[config.mk]
export PLATFORM = asap7
export DESIGN_NAME = hue_to_rgb
export DESIGN_NICKNAME = d
export VERILOG_FILES = /design/src/rtl/cchw_pkg.sv /design/src/rtl/hue_sector_mux.sv /design/src/rtl/hue_to_rgb.sv
export SDC_FILE = /design/constraint.sdc
export NUM_CORES = 1
export LEC_CHECK = 0
export ABC_CLOCK_PERIOD_IN_PS = 1320
export BUFFER_PORTS_ARGS = -buffer_cell BUFx2_ASAP7_75t_R
export CORE_ASPECT_RATIO = 0.8
export CORE_UTILIZATION = 30
export CORNER = BC
export CTS_BUF_LIST = BUFx8_ASAP7_75t_R
export DETAILED_ROUTE_END_ITERATION = 8
export HOLD_SLACK_MARGIN = 10.0
export PLACE_DENSITY = 0.47
export REMOVE_ABC_BUFFERS = 1
export SETUP_SLACK_MARGIN = 20.0
export SLEW_MARGIN = 20
export SYNTH_ARGS = -nofsm -noshare
export SYNTH_HDL_FRONTEND = slang
export SYNTH_SLANG_ARGS = --single-unit
[constraint.sdc]
# times in ps, capacitances in fF
create_clock -name clk -period 1320 [get_ports clk]
set_input_delay 198 -clock clk [delete_from_list [all_inputs] [get_ports clk]]
set_output_delay 198 -clock clk [all_outputs]
set_load 1 [all_outputs]
[src/rtl/cchw_pkg.sv]
// Shared colour types for the visualiser path: packed RGB pixel and the six
// hue sectors of the HSV colour wheel.
package cchw_pkg;

  localparam int CCHW_C      = 8;
  localparam int HUE_SECTORS = 6;

  typedef struct packed {
    logic [CCHW_C-1:0] r;
    logic [CCHW_C-1:0] g;
    logic [CCHW_C-1:0] b;
  } rgb_t;

  typedef enum logic [2:0] {
    SEC_R_Y = 3'd0,
    SEC_Y_G = 3'd1,
    SEC_G_C = 3'd2,
    SEC_C_B = 3'd3,
    SEC_B_M = 3'd4,
    SEC_M_R = 3'd5
  } hue_sector_e;

endpackage

[src/rtl/hue_sector_mux.sv]
// Combinational HSV-to-RGB sector selection (saturation fixed at 1).
module hue_sector_mux
  import cchw_pkg::*;
(
  input  hue_sector_e         i_sector,
  input  logic [CCHW_C-1:0]   i_v,
  input  logic [CCHW_C-1:0]   i_q,
  input  logic [CCHW_C-1:0]   i_t,
  output rgb_t                o_rgb
);

  always_comb begin
    o_rgb = '0;
    // Codes 6 and 7 cannot come out of hue*6 and fall through to black.
    if (int'(i_sector) < HUE_SECTORS) begin
      case (i_sector)
        SEC_R_Y: o_rgb = '{r: i_v,  g: i_t,  b: '0 };
        SEC_Y_G: o_rgb = '{r: i_q,  g: i_v,  b: '0 };
        SEC_G_C: o_rgb = '{r: '0,   g: i_v,  b: i_t};
        SEC_C_B: o_rgb = '{r: '0,   g: i_q,  b: i_v};
        SEC_B_M: o_rgb = '{r: i_t,  g: '0,   b: i_v};
        SEC_M_R: o_rgb = '{r: i_v,  g: '0,   b: i_q};
        default: o_rgb = '0;
      endcase
    end
  end

endmodule

[src/rtl/hue_to_rgb.sv]
// Three-stage hue/amplitude to packed RGB converter with downstream back-pressure.
// Optional square-law amplitude when HUE_TO_RGB_GAMMA_EN is defined.
module hue_to_rgb
  import cchw_pkg::*;
#(
  parameter int D = 10,
  parameter int C = CCHW_C
) (
  input  logic           clk,
  input  logic           rst,
  input  logic [D-1:0]   hue_i,
  input  logic [D-1:0]   value_i,
  input  logic           start,
  output logic           ready_o,
  input  logic           ready_i,
  output logic [3*C-1:0] rgb_o,
  output logic           data_v
);

  logic           w_stall;
  logic [D+2:0]   w_h6;
  logic [C-1:0]   w_v_lin;
  logic [C-1:0]   w_v0;
  logic           w_unused_lsbs;
  logic [C+D-1:0] w_q_prod;
  logic [C+D-1:0] w_t_prod;
  rgb_t           w_rgb;

  logic           r_valid0;
  hue_sector_e    r_sector0;
  logic [D-1:0]   r_f0;
  logic [C-1:0]   r_val0;

  logic           r_valid1;
  hue_sector_e    r_sector1;
  logic [C-1:0]   r_q1;
  logic [C-1:0]   r_t1;
  logic [C-1:0]   r_val1;

  assign w_stall = data_v & ~ready_i;
  assign ready_o = ~w_stall;

  assign w_h6          = {3'b000, hue_i} * (D+3)'(6);
  assign w_v_lin       = value_i[D-1:D-C];
  assign w_unused_lsbs = ^value_i[D-C-1:0];

`ifdef HUE_TO_RGB_GAMMA_EN
  logic [2*C-1:0] w_v_sq;
  assign w_v_sq = {{C{1'b0}}, w_v_lin} * {{C{1'b0}}, w_v_lin};
  assign w_v0   = C'(w_v_sq >> C);
`else
  assign w_v0   = w_v_lin;
`endif

  // ~f is exactly (2^D-1-f) for a D-bit f.
  assign w_q_prod = {{D{1'b0}}, r_val0} * {{C{1'b0}}, ~r_f0};
  assign w_t_prod = {{D{1'b0}}, r_val0} * {{C{1'b0}}, r_f0};

  hue_sector_mux u_mux (
    .i_sector (r_sector1),
    .i_v      (r_val1),
    .i_q      (r_q1),
    .i_t      (r_t1),
    .o_rgb    (w_rgb)
  );

  always_ff @(posedge clk) begin
    if (rst) begin
      r_valid0 <= 1'b0;
      r_valid1 <= 1'b0;
      data_v   <= 1'b0;
      rgb_o    <= '0;
    end else if (!w_stall) begin
      r_valid0 <= start;
      r_valid1 <= r_valid0;
      data_v   <= r_valid1;
      if (r_valid1) begin
        rgb_o <= w_rgb;
      end
    end
  end

  // Data path carries no reset; the valid bits qualify it.
  always_ff @(posedge clk) begin
    if (!w_stall) begin
      r_sector0 <= hue_sector_e'(w_h6[D+2:D]);
      r_f0      <= w_h6[D-1:0];
      r_val0    <= w_v0;
      r_sector1 <= r_sector0;
      r_q1      <= C'(w_q_prod >> D);
      r_t1      <= C'(w_t_prod >> D);
      r_val1    <= r_val0;
    end
  end

endmodule

==> impl_metrics.env, run 1 <==
export IMPL_run_status="completed"
export IMPL_hold_violations=0
export IMPL_worstHoldPathType="flip-flop to flip-flop"
export IMPL_share_of_layout_cells_above_drive_strength_1_pct=36.3
export IMPL_path_class="flip-flop to flip-flop"
export IMPL_cts_repair_resize_count=0
export IMPL_grt_pass1_wl_um=3760
export IMPL_post_route_drc_count=0
export IMPL_vias=7730
export IMPL_grt_most_used_layer="M2"
export IMPL_synth_compound_area_share_pct=21.3
export IMPL_timing_hold_worst_start="r_sector0[2]$_DFFE_PN_"
export IMPL_min_period_ps=562
export IMPL_critPathArrivalTime_ps=602
export IMPL_die_w_um=23.9
export IMPL_yosys_register_bits=74
export IMPL_setup_slack_ps=758
export IMPL_dieArea_um2=466
export IMPL_unrepaired_setup_endpoints_after_global_routing="no"
export IMPL_clk_latency_ps=44
export IMPL_timing_reg2reg_setup_slack_ps=758
export IMPL_detailedRoute_firstIterationViolations=145
export IMPL_synth_xor_area_share_pct=9.66
export IMPL_insertedDiodeCount=0
export IMPL_clkTransAtPathRegs_ps=14
export IMPL_mappedNetlistArea_um2=115
export IMPL_yosysWarningCount=1
export IMPL_design_core_area_um2=377
export IMPL_number_of_buffers_created_by_cts=9
export IMPL_ir_drop_worst_vdd_uv=3010
export IMPL_synth_sequential_area_ratio_pct=18.8
export IMPL_groute_layer_m2_usage_pct=16.3
export IMPL_post_drt_via_cell_ratio=6.87
export IMPL_totalNegativeSetupSlack_ps=0
export IMPL_cts_tree="done"
export IMPL_global_route_congestion_overflow_total=0
export IMPL_use_m3_pct=11.5
export IMPL_cellPowerDensity_nw_per_um2=8540
export IMPL_yosys_most_used_dff="DFFHQNx1_ASAP7_75t_R"
export IMPL_clock_sink_count=74
export IMPL_worst_slew_margin_relative_to_its_limit_pct=32.0
export IMPL_clk_path_buf_depth=2
export IMPL_fin_util_pct=32.0
export IMPL_synth_distinct_cells=40
export IMPL_syn_area_per_cell_um2=0.117
export IMPL_cts_root_buffer="BUFx8_ASAP7_75t_R"
export IMPL_die_h_um=19.5
export IMPL_final_min_period_over_clock_period_pct=42.6
export IMPL_first_global_vias=7379
export IMPL_yosys_area_share_simple_pct=23.3
export IMPL_initial_utilization_pct=30.5
export IMPL_cts_post_setup_buffers_inserted=0
export IMPL_synthArstFlopShare_pct=0
export IMPL_design_portCount=50
export IMPL_worstSetupStartpoint="r_val0[5]$_DFFE_PN_"
export IMPL_cts_hold_fix_buffers=0
export IMPL_nets=1100
export IMPL_synthCells=986
export IMPL_final_report_max_slew_violation_count=0
export IMPL_area_growth_synth_to_final_pct=4.88
export IMPL_wl_per_cell_um=2.06
export IMPL_synth_adder_area_share_pct=16.8
export IMPL_measured_slew_at_the_worst_slew_check_pin_ps=218
export IMPL_power_leakage_uw=0.0810
export IMPL_rr_endpoint="r_t1[5]$_DFFE_PN_"
export IMPL_detail_route_wirelength_um=2320
export IMPL_global_route_usage_m4_pct=1.63
export IMPL_standard_cell_row_count=64
export IMPL_ctsHtreeMaxLevel=3
export IMPL_design_power_uw=1030
export IMPL_drt_pass1_iter_count=4
export IMPL_place_worst_setup_slack_ps=754
export IMPL_crit_path_launch_type="flip-flop"
export IMPL_dp_hpwl_um=1780
export IMPL_buffer_ports_inserted=47
export IMPL_count_of_fill_cells_added_during_filler_insertion=1840
export IMPL_groute_usage_overall_pct=6.27
export IMPL_endpoint="r_t1[5]$_DFFE_PN_"
export IMPL_timing_clock_skew_ps=4.01
export IMPL_place_congestion=0.547
export IMPL_pin_count_of_the_biggest_net_entering_global_routing=60
export IMPL_worst_reg2reg_path_startpoint="r_val0[5]$_DFFE_PN_"
export IMPL_crit_path_max_fanout=14
export IMPL_maxCapViolations=0
export IMPL_ant_nets=0
export IMPL_maximum_clock_frequency_ghz=1.78
export IMPL_r2r_worst_path_cells=17
export IMPL_main_combinational_cell_family_by_area_after_synthesis="simple AND/OR/NAND/NOR gates"
export IMPL_finalSetupViolCount=0
export IMPL_setup_worst_path_end_class="flip-flop"
export IMPL_worst_ep_required_time_ps=1360
==> state kept, by name (all words and copies together), names as in the netlist, 3 cells and up <==
name,cells
r_t1,8
r_sector0,3
rgb_o,24
r_val0,8
r_q1,8
r_sector1,3
r_f0,9
r_val1,8
==> synthesized netlist by cell type (3+ instances only) <==
master	n	area, um2
DFFHQNx1_ASAP7_75t_R	74	21.6
OA211x2_ASAP7_75t_R	18	2.10
XNOR2x2_ASAP7_75t_R	47	7.54
AOI211x1_ASAP7_75t_R	3	0.525
AND2x2_ASAP7_75t_R	89	7.79
INVx1_ASAP7_75t_R	174	7.61
NOR3x1_ASAP7_75t_R	3	0.481
AND3x1_ASAP7_75t_R	17	1.49
MAJx2_ASAP7_75t_R	20	2.62
OA22x2_ASAP7_75t_R	3	0.437
OR3x1_ASAP7_75t_R	25	2.19
NAND2x1_ASAP7_75t_R	38	3.32
AO21x1_ASAP7_75t_R	67	5.86
FAx1_ASAP7_75t_R	82	16.7
AOI21x1_ASAP7_75t_R	34	3.97
OR2x2_ASAP7_75t_R	25	2.19
AO32x1_ASAP7_75t_R	4	0.467
XNOR2x1_ASAP7_75t_R	3	0.525
XOR2x2_ASAP7_75t_R	19	3.05
OAI21x1_ASAP7_75t_R	5	0.583
OR4x1_ASAP7_75t_R	10	1.02
BUFx2_ASAP7_75t_R	47	3.43
OA21x2_ASAP7_75t_R	44	4.49
OA222x2_ASAP7_75t_R	24	4.20
NOR2x1_ASAP7_75t_R	89	7.79
==> final cells by class <==
cell class,instances,area (um2),area share [%]
multi-input combinational,684,81.7,67.7
sequential,74,21.6,17.9
inverter,176,7.73,6.41
tap,128,3.73,3.09
timing repair buffer,49,3.60,2.99
clock buffer,9,1.57,1.31
clock inverter,6,0.714,0.592
==> worst min path at each step <==
stage                        endpoint  slack, ps  cells past startpoint
2_1_floorplan     data_v$_SDFFE_PP0N_         42                      1
3_3_place_gp   rgb_o[10]$_SDFFE_PP0P_         45                      2
3_5_place_dp   rgb_o[10]$_SDFFE_PP0P_         45                      2
4_1_cts        r_sector1[2]$_DFFE_PN_         45                      2
5_1_grt        rgb_o[10]$_SDFFE_PP0P_         46                      2
6_report       r_sector1[2]$_DFFE_PN_         45                      2
==> layout by cell type, fill, tap and decap left out, types with 2 or more instances in the layout <==
cell,count
XOR2x2_ASAP7_75t_R,19
AO21x1_ASAP7_75t_R,67
AO22x1_ASAP7_75t_R,2
OA33x2_ASAP7_75t_R,2
INVx4_ASAP7_75t_R,2
XNOR2x1_ASAP7_75t_R,3
AOI211x1_ASAP7_75t_R,3
INVx3_ASAP7_75t_R,3
AO32x1_ASAP7_75t_R,4
NOR2x1_ASAP7_75t_R,89
AND3x1_ASAP7_75t_R,17
OR3x1_ASAP7_75t_R,25
INVx1_ASAP7_75t_R,174
BUFx2_ASAP7_75t_R,47
OAI21x1_ASAP7_75t_R,5
MAJx2_ASAP7_75t_R,20
OA211x2_ASAP7_75t_R,18
AND4x1_ASAP7_75t_R,2
AND2x2_ASAP7_75t_R,89
BUFx8_ASAP7_75t_R,9
BUFx3_ASAP7_75t_R,2
INVx2_ASAP7_75t_R,2
FAx1_ASAP7_75t_R,82
OA222x2_ASAP7_75t_R,24
OA31x2_ASAP7_75t_R,2
OR4x1_ASAP7_75t_R,10
OA21x2_ASAP7_75t_R,44
AOI21x1_ASAP7_75t_R,34
OR2x2_ASAP7_75t_R,25
NOR3x1_ASAP7_75t_R,3
OA22x2_ASAP7_75t_R,3
DFFHQNx1_ASAP7_75t_R,74
NAND2x1_ASAP7_75t_R,38
XNOR2x2_ASAP7_75t_R,47
==> cells by family after synthesis <==
group	count (synthesis)
AOI/OAI and AO/OA	213
xor gates and xnor gates	69
adders and majority gates	102
buffers and inverters	228
DFF	74
and+or+nand+nor	300
==> power by group <==
group          internal [uW]  leakage [uW]  total (uW)  switching [uW]
combinational            427        0.0677         805             378
clock                   33.5       0.00174        68.7            35.2
sequential               124        0.0116         156            32.1
==> stage by stage <==
step	instance area (um2)	hold slack, ps	cells
floorplan	111	41.9	934
global placement	118	45.3	1111
detailed placement	118	45.0	1111
CTS	121	45.4	1126
global route	121	46.2	1126
finish	121	44.9	1126
==> layer usage <==
metal	routed length, um	part of all wire, %
M7	0	0
M5	41	1.8
M6	0	0
M3	1060	46
M2	1090	47
M4	118	5.1
==> worst max-delay path, cell delays in order (launching register included) <==
cell and delay, ps:
DFFHQNx1_ASAP7_75t_R 82, INVx1_ASAP7_75t_R 54, OA211x2_ASAP7_75t_R 50, OR2x2_ASAP7_75t_R 19
XNOR2x2_ASAP7_75t_R 23, FAx1_ASAP7_75t_R 27, INVx1_ASAP7_75t_R 14, FAx1_ASAP7_75t_R 46
AND2x2_ASAP7_75t_R 21, OR3x1_ASAP7_75t_R 20, OA33x2_ASAP7_75t_R 28, OR3x1_ASAP7_75t_R 25
OA211x2_ASAP7_75t_R 27, OR3x1_ASAP7_75t_R 28, OR4x1_ASAP7_75t_R 27, OA211x2_ASAP7_75t_R 30
XNOR2x1_ASAP7_75t_R 16, OA21x2_ASAP7_75t_R 17
No activity file was read; power rests on OpenSTA's default activity.
==> run 2: changes to the inputs <==
ABC_CLOCK_PERIOD_IN_PS = 590   (was 1320)
clock period = 590 ps   (was 1320 ps; I/O delays follow)
==> run 2 against run 1 <==
  * Sequential power increased by 110%
  * Count of clock-buffer cells in the layout stayed put
  * Flip-flop and latch count did not move
  * Core utilization increased by 0.50 points
  * Critical path depth is 1 higher
  * Critical endpoint unchanged
  * First-iteration DRC count increased by 34%
  * Worst setup slack lost 700 ps
  * Combinational power grew 130%
  * Worst hold slack better by 0.71 ps
  * Via count grew 0.43%
  * Largest power group unchanged
  * Non-clock buffer count rose by 21
  * Highest routed layer unchanged
  * Routed wire length up 1.7%
==> impl_metrics.env, run 2 (synthesis gave the netlist of run 1 again) <==
export IMPL_run_status="completed"
export IMPL_finalSetupViolCount=0
export IMPL_wl_per_cell_um=2.05
export IMPL_nets=1121
export IMPL_worst_slew_margin_relative_to_its_limit_pct=32.3
export IMPL_standard_cell_row_count=64
export IMPL_global_route_congestion_overflow_total=0
export IMPL_dr_wl_m4_um=101
export IMPL_first_global_vias=7468
export IMPL_numPlacedInstances=1132
export IMPL_ctsHtreeMaxLevel=3
export IMPL_path_class="flip-flop to flip-flop"
export IMPL_measured_slew_at_the_worst_slew_check_pin_ps=217
export IMPL_most_flop_heavy_register="rgb_o"
export IMPL_cts_hold_fix_buffers=0
export IMPL_dieArea_um2=466
export IMPL_insertedDiodeCount=0
export IMPL_final_min_period_over_clock_period_pct=90.5
export IMPL_cts_repair_resize_count=0
export IMPL_place_congestion=0.543
export IMPL_layout_commonest_cell="INVx1_ASAP7_75t_R"
export IMPL_maximum_clock_frequency_ghz=1.87
export IMPL_post_layout_nonfiller_instances=1148
export IMPL_setup_worst_path_end_class="flip-flop"
export IMPL_area_growth_synth_to_final_pct=6.50
export IMPL_cts_root_buffer="BUFx8_ASAP7_75t_R"
export IMPL_post_route_drc_count=0
export IMPL_worstHoldPathType="flip-flop to flip-flop"
export IMPL_design_core_area_um2=377
export IMPL_critPathArrivalTime_ps=574
export IMPL_ir_drop_worst_vdd_uv=6250
export IMPL_ant_nets=0
export IMPL_groute_usage_overall_pct=6.38
export IMPL_number_of_buffers_created_by_cts=9
export IMPL_setup_slack_ps=56.2
export IMPL_biggestRegsByFlops="rgb_o: 24 flops, r_f0: 9 flops"
export IMPL_grt_pass1_wl_um=3830
export IMPL_design_portCount=50
export IMPL_vias=7763
export IMPL_dp_hpwl_um=1860
export IMPL_min_period_ps=534
export IMPL_buffer_ports_inserted=47
export IMPL_die_h_um=19.5
export IMPL_crit_path_launch_type="flip-flop"
export IMPL_crit_path_max_fanout=10
export IMPL_die_w_um=23.9
export IMPL_layout_common_cells="175 x INVx1_ASAP7_75t_R, 89 x NOR2x1_ASAP7_75t_R, 89 x AND2x2_ASAP7_75t_R, 82 x FAx1_ASAP7_75t_R, 74 x DFFHQNx1_ASAP7_75t_R"
export IMPL_detail_route_wirelength_um=2360
export IMPL_clk_path_buf_depth=2
export IMPL_post_drt_via_cell_ratio=6.76
export IMPL_path_common_cell="FAx1_ASAP7_75t_R"
export IMPL_share_of_layout_cells_above_drive_strength_1_pct=37.5
export IMPL_crit_path_cell_trace="BUFx3 -> NOR2x1 -> FAx1 -> INVx1 -> FAx1 -> INVx1 -> FAx1 -> INVx1 -> FAx1 -> AND2x2 -> OR2x2 -> OA21x2 -> OA211x2 -> OR3x1 -> OR4x1 -> OA211x2 -> XNOR2x1 -> OA21x2"
export IMPL_unrepaired_setup_endpoints_after_global_routing="no"
export IMPL_clkTransAtPathRegs_ps=14
export IMPL_detailedRoute_firstIterationViolations=195
export IMPL_timing_clock_skew_ps=2.51
export IMPL_clk_latency_ps=43
export IMPL_cellPowerDensity_nw_per_um2=18900
export IMPL_cpMaxStageDelayCell="DFFHQNx1_ASAP7_75t_R"
export IMPL_cts_post_setup_buffers_inserted=0
export IMPL_worst_ep_required_time_ps=630
export IMPL_initial_utilization_pct=30.5
export IMPL_drt_pass1_iter_count=3
export IMPL_m2Wirelength_um=1110
export IMPL_pin_count_of_the_biggest_net_entering_global_routing=60
export IMPL_crit_path_max_incr_delay_ps=72
export IMPL_hold_violations=0
export IMPL_m3WireLength_um=1100
export IMPL_power_leakage_uw=0.0824
export IMPL_maxCapViolations=0
export IMPL_max_reg_flops=24
export IMPL_final_report_max_slew_violation_count=0
export IMPL_fin_util_pct=32.5
export IMPL_hold_slack_ps=45.6
export IMPL_totalNegativeSetupSlack_ps=0
export IMPL_clock_sink_count=74
export IMPL_cts_tree="done"
export IMPL_place_worst_setup_slack_ps=53.4
## run 2: cell count changes in the layout (fill, tap and decap cells not counted)
cell               previous run  this run
BUFx3_ASAP7_75t_R             2        23
INVx2_ASAP7_75t_R             2         4
INVx3_ASAP7_75t_R             3         1
INVx1_ASAP7_75t_R           174       175
INVx4_ASAP7_75t_R             2         1
INVx5_ASAP7_75t_R             0         1
## run 2: report_power, final
| group | internal (uW) | leakage, uW | total (uW) | switching, uW |
|---|---|---|---|---|
| clock network | 75.2 | 0.00174 | 156 | 80.5 |
| registers | 277 | 0.0116 | 327 | 50.7 |
| logic | 960 | 0.0691 | 1830 | 865 |
| total | 1310 | 0.0824 | 2310 | 997 |
## run 2: final cells by class
class                           instances  area [um2]
Fill cell                            1870         254
Multi-Input combinational cell        684        81.7
Sequential cell                        74        21.6
Inverter                              176        7.73
Timing Repair Buffer                   70        5.44
Tap cell                              128        3.73
Clock buffer                            9        1.57
Clock inverter                          7       0.744
## run 2: metrics by stage
stage	instance area [um2]	power, uW
3_5_place_dp	120	2170
6_report	122	2310
5_1_grt	122	2410
4_1_cts	122	2330
3_3_place_gp	120	2170
2_1_floorplan	111	2000
## run 2: final timing paths
kind	start	to	slack, ps	depth (start not counted)
max	r_val0[3]$_DFFE_PN_	r_t1[5]$_DFFE_PN_	56	18
min	r_sector0[0]$_DFFE_PN_	r_sector1[0]$_DFFE_PN_	46	2
max reg2reg	r_val0[3]$_DFFE_PN_	r_t1[5]$_DFFE_PN_	56	18
min reg2reg	r_sector0[0]$_DFFE_PN_	r_sector1[0]$_DFFE_PN_	46	2
## run 2: layer usage
layer  GRT usage (%)  vias to the layer above  part of all wire (%)
M7                 0                        -                     0
M6                 0                        0                     0
M5              1.24                        0                   1.7
M4              1.50                       43                   4.3
M3              11.7                      229                    47
M2              16.8                     4441                    47
M1                 -                     3050                     -
## run 2: worst max-delay path, delay by kind of cell (launching register included)
kind | cells | cell delay, ps
compound gates | 4 | 92
xor+xnor | 1 | 16
fa+ha+maj | 4 | 164
buf+inv | 4 | 67
flops | 1 | 72
simple gates | 5 | 114
==> run 3: changes to the inputs <==
GPL_TIMING_DRIVEN = 0   (was not set)
==> run 3 against run 2 <==
  * Core utilization decreased by 0.14 points
  * Fmax shrank 2.6%
  * Clock power rose by 8%
  * Register-to-register slack got worse by 14 ps
  * Critical path depth decreased by 2
  * Worst setup slack lost 14 ps
  * Worst hold slack worse by 1.1 ps
==> impl_metrics.env, run 3 (synthesis gave the netlist of run 1 again) <==
export IMPL_cts_tree="done"
export IMPL_initial_utilization_pct=30.5
export IMPL_post_drt_via_cell_ratio=6.93
export IMPL_global_route_congestion_overflow_total=0
export IMPL_clock_sink_count=74
export IMPL_worstHoldPathType="flip-flop to flip-flop"
export IMPL_timing_clock_skew_ps=2.71
export IMPL_vias=7823
export IMPL_crit_path_cell_trace="INVx1 -> AND2x2 -> FAx1 -> INVx1 -> FAx1 -> INVx1 -> FAx1 -> INVx1 -> FAx1 -> MAJx2 -> OAI21x1 -> OR3x1 -> AO221x1 -> NAND2x1 -> XNOR2x2 -> AO21x1"
export IMPL_biggestRegsByFlops="rgb_o: 24 flops, r_f0: 9 flops"
export IMPL_worstSetupStartpoint="r_val0[4]$_DFFE_PN_"
export IMPL_worst_reg2reg_path_startpoint="r_val0[4]$_DFFE_PN_"
export IMPL_ant_nets=0
export IMPL_ctsHtreeMaxLevel=3
export IMPL_max_reg_flops=24
export IMPL_endpoint="r_q1[6]$_DFFE_PN_"
export IMPL_path_class="flip-flop to flip-flop"
export IMPL_design_core_area_um2=377
export IMPL_measured_slew_at_the_worst_slew_check_pin_ps=143
export IMPL_r2r_worst_path_cells=16
export IMPL_count_of_fill_cells_added_during_filler_insertion=1835
export IMPL_cts_hold_fix_buffers=0
export IMPL_hold_violations=0
export IMPL_most_flop_heavy_register="rgb_o"
export IMPL_cpMaxStageDelayCell="DFFHQNx1_ASAP7_75t_R"
export IMPL_detailedRoute_firstIterationViolations=193
export IMPL_finalSetupViolCount=0
export IMPL_clkTransAtPathRegs_ps=15
export IMPL_buffer_ports_inserted=47
export IMPL_worst_slew_margin_relative_to_its_limit_pct=55.4
export IMPL_crit_path_launch_type="flip-flop"
export IMPL_setup_slack_ps=42.0
export IMPL_nets=1102
export IMPL_layout_commonest_cell="INVx1_ASAP7_75t_R"
export IMPL_critPathArrivalTime_ps=584
export IMPL_pin_count_of_the_biggest_net_entering_global_routing=35
export IMPL_clk_latency_ps=43
export IMPL_detail_route_wirelength_um=2350
export IMPL_place_congestion=0.544
export IMPL_number_of_buffers_created_by_cts=9
export IMPL_run_status="completed"
export IMPL_maximum_clock_frequency_ghz=1.82
export IMPL_cts_post_setup_buffers_inserted=0
export IMPL_maxCapViolations=0
export IMPL_post_route_drc_count=0
export IMPL_dp_hpwl_um=1810
export IMPL_crit_path_max_incr_delay_ps=71
export IMPL_cellPowerDensity_nw_per_um2=19000
export IMPL_power_leakage_uw=0.0831
export IMPL_fin_util_pct=32.4
export IMPL_layout_common_cells="171 x INVx1_ASAP7_75t_R, 89 x AND2x2_ASAP7_75t_R, 88 x NOR2x1_ASAP7_75t_R, 82 x FAx1_ASAP7_75t_R, 67 x AO21x1_ASAP7_75t_R"
export IMPL_area_growth_synth_to_final_pct=6.06
export IMPL_design_portCount=50
export IMPL_rr_endpoint="r_q1[6]$_DFFE_PN_"
export IMPL_crit_path_max_fanout=12
export IMPL_place_worst_setup_slack_ps=24.1
export IMPL_grt_pass1_wl_um=3740
export IMPL_worst_ep_required_time_ps=626
export IMPL_timing_reg2reg_setup_slack_ps=42
export IMPL_first_global_vias=7268
export IMPL_share_of_layout_cells_above_drive_strength_1_pct=37.8
export IMPL_final_report_max_slew_violation_count=0
export IMPL_groute_usage_overall_pct=6.29
export IMPL_drt_pass1_iter_count=3
export IMPL_clk_path_buf_depth=2
export IMPL_insertedDiodeCount=0
export IMPL_standard_cell_row_count=64
export IMPL_cts_root_buffer="BUFx8_ASAP7_75t_R"
export IMPL_dieArea_um2=466
export IMPL_die_h_um=19.5
export IMPL_min_period_ps=548
export IMPL_ir_drop_worst_vdd_uv=5820
export IMPL_die_w_um=23.9
export IMPL_unrepaired_setup_endpoints_after_global_routing="no"
export IMPL_setup_worst_path_end_class="flip-flop"
export IMPL_wl_per_cell_um=2.08
export IMPL_final_min_period_over_clock_period_pct=92.9
export IMPL_cts_repair_resize_count=0
[run 3: critical path: cells and delay by family (launching register included)]
family          cells  cell delay (ps)
xor+xnor            1               22
buf+inv             4               94
simple gates        3               69
compound gates      3               52
fa+ha+maj           5              222
flops               1               71
[run 3: worst min-delay path by stage]
stage	slack (ps)	startpoint	to	cells past startpoint
floorplan	42	r_valid1$_SDFFE_PP0N_	data_v$_SDFFE_PP0N_	1
global placement	45	rgb_o[5]$_SDFFE_PP0P_	rgb_o[5]$_SDFFE_PP0P_	2
detailed placement	45	rgb_o[5]$_SDFFE_PP0P_	rgb_o[5]$_SDFFE_PP0P_	2
CTS	45	r_sector0[2]$_DFFE_PN_	r_sector1[2]$_DFFE_PN_	2
global route	47	rgb_o[20]$_SDFFE_PP0P_	rgb_o[20]$_SDFFE_PP0P_	2
finish	44	r_valid1$_SDFFE_PP0N_	data_v$_SDFFE_PP0N_	1
[run 3: layout make-up]
type / instances / area (um2) / area share (%)
Multi-Input combinational cell: 684 / 81.8 / 67.0
Sequential cell: 74 / 21.7 / 17.8
Inverter: 176 / 7.77 / 6.37
Timing Repair Buffer: 51 / 4.45 / 3.65
Tap cell: 128 / 3.73 / 3.06
Clock buffer: 10 / 1.75 / 1.43
Clock inverter: 6 / 0.816 / 0.669
[run 3: per-stage QoR]
stage	setup TNS (ps)	hold WS [ps]	instances	instance area (um2)	power, uW
floorplan	0	41.9	934	111	2000
global placement	-30.8	45.3	1109	118	2160
detailed placement	0	45.0	1113	119	2170
CTS	0	45.0	1129	122	2340
global route	0	46.6	1129	122	2420
finish	0	44.5	1129	122	2320
[run 3: where the power goes]
| group | internal, uW | switching [uW] | total, uW |
|---|---|---|---|
| registers | 278 | 71.4 | 349 |
| logic | 956 | 843 | 1800 |
| clock network | 84.4 | 84.8 | 169 |
| total | 1320 | 1000 | 2320 |
[run 3: routing by layer]
metal | global-route usage, % | up-vias | wire (um) | part of all wire (%)
M4 | 1.58 | 47 | 115 | 4.9
M3 | 11.4 | 244 | 1070 | 46
M1 | - | 3013 | - | -
M7 | 0 | - | 0 | 0
M5 | 1.17 | 0 | 40 | 1.7
M2 | 16.6 | 4519 | 1120 | 48
M6 | 0 | 0 | 0 | 0
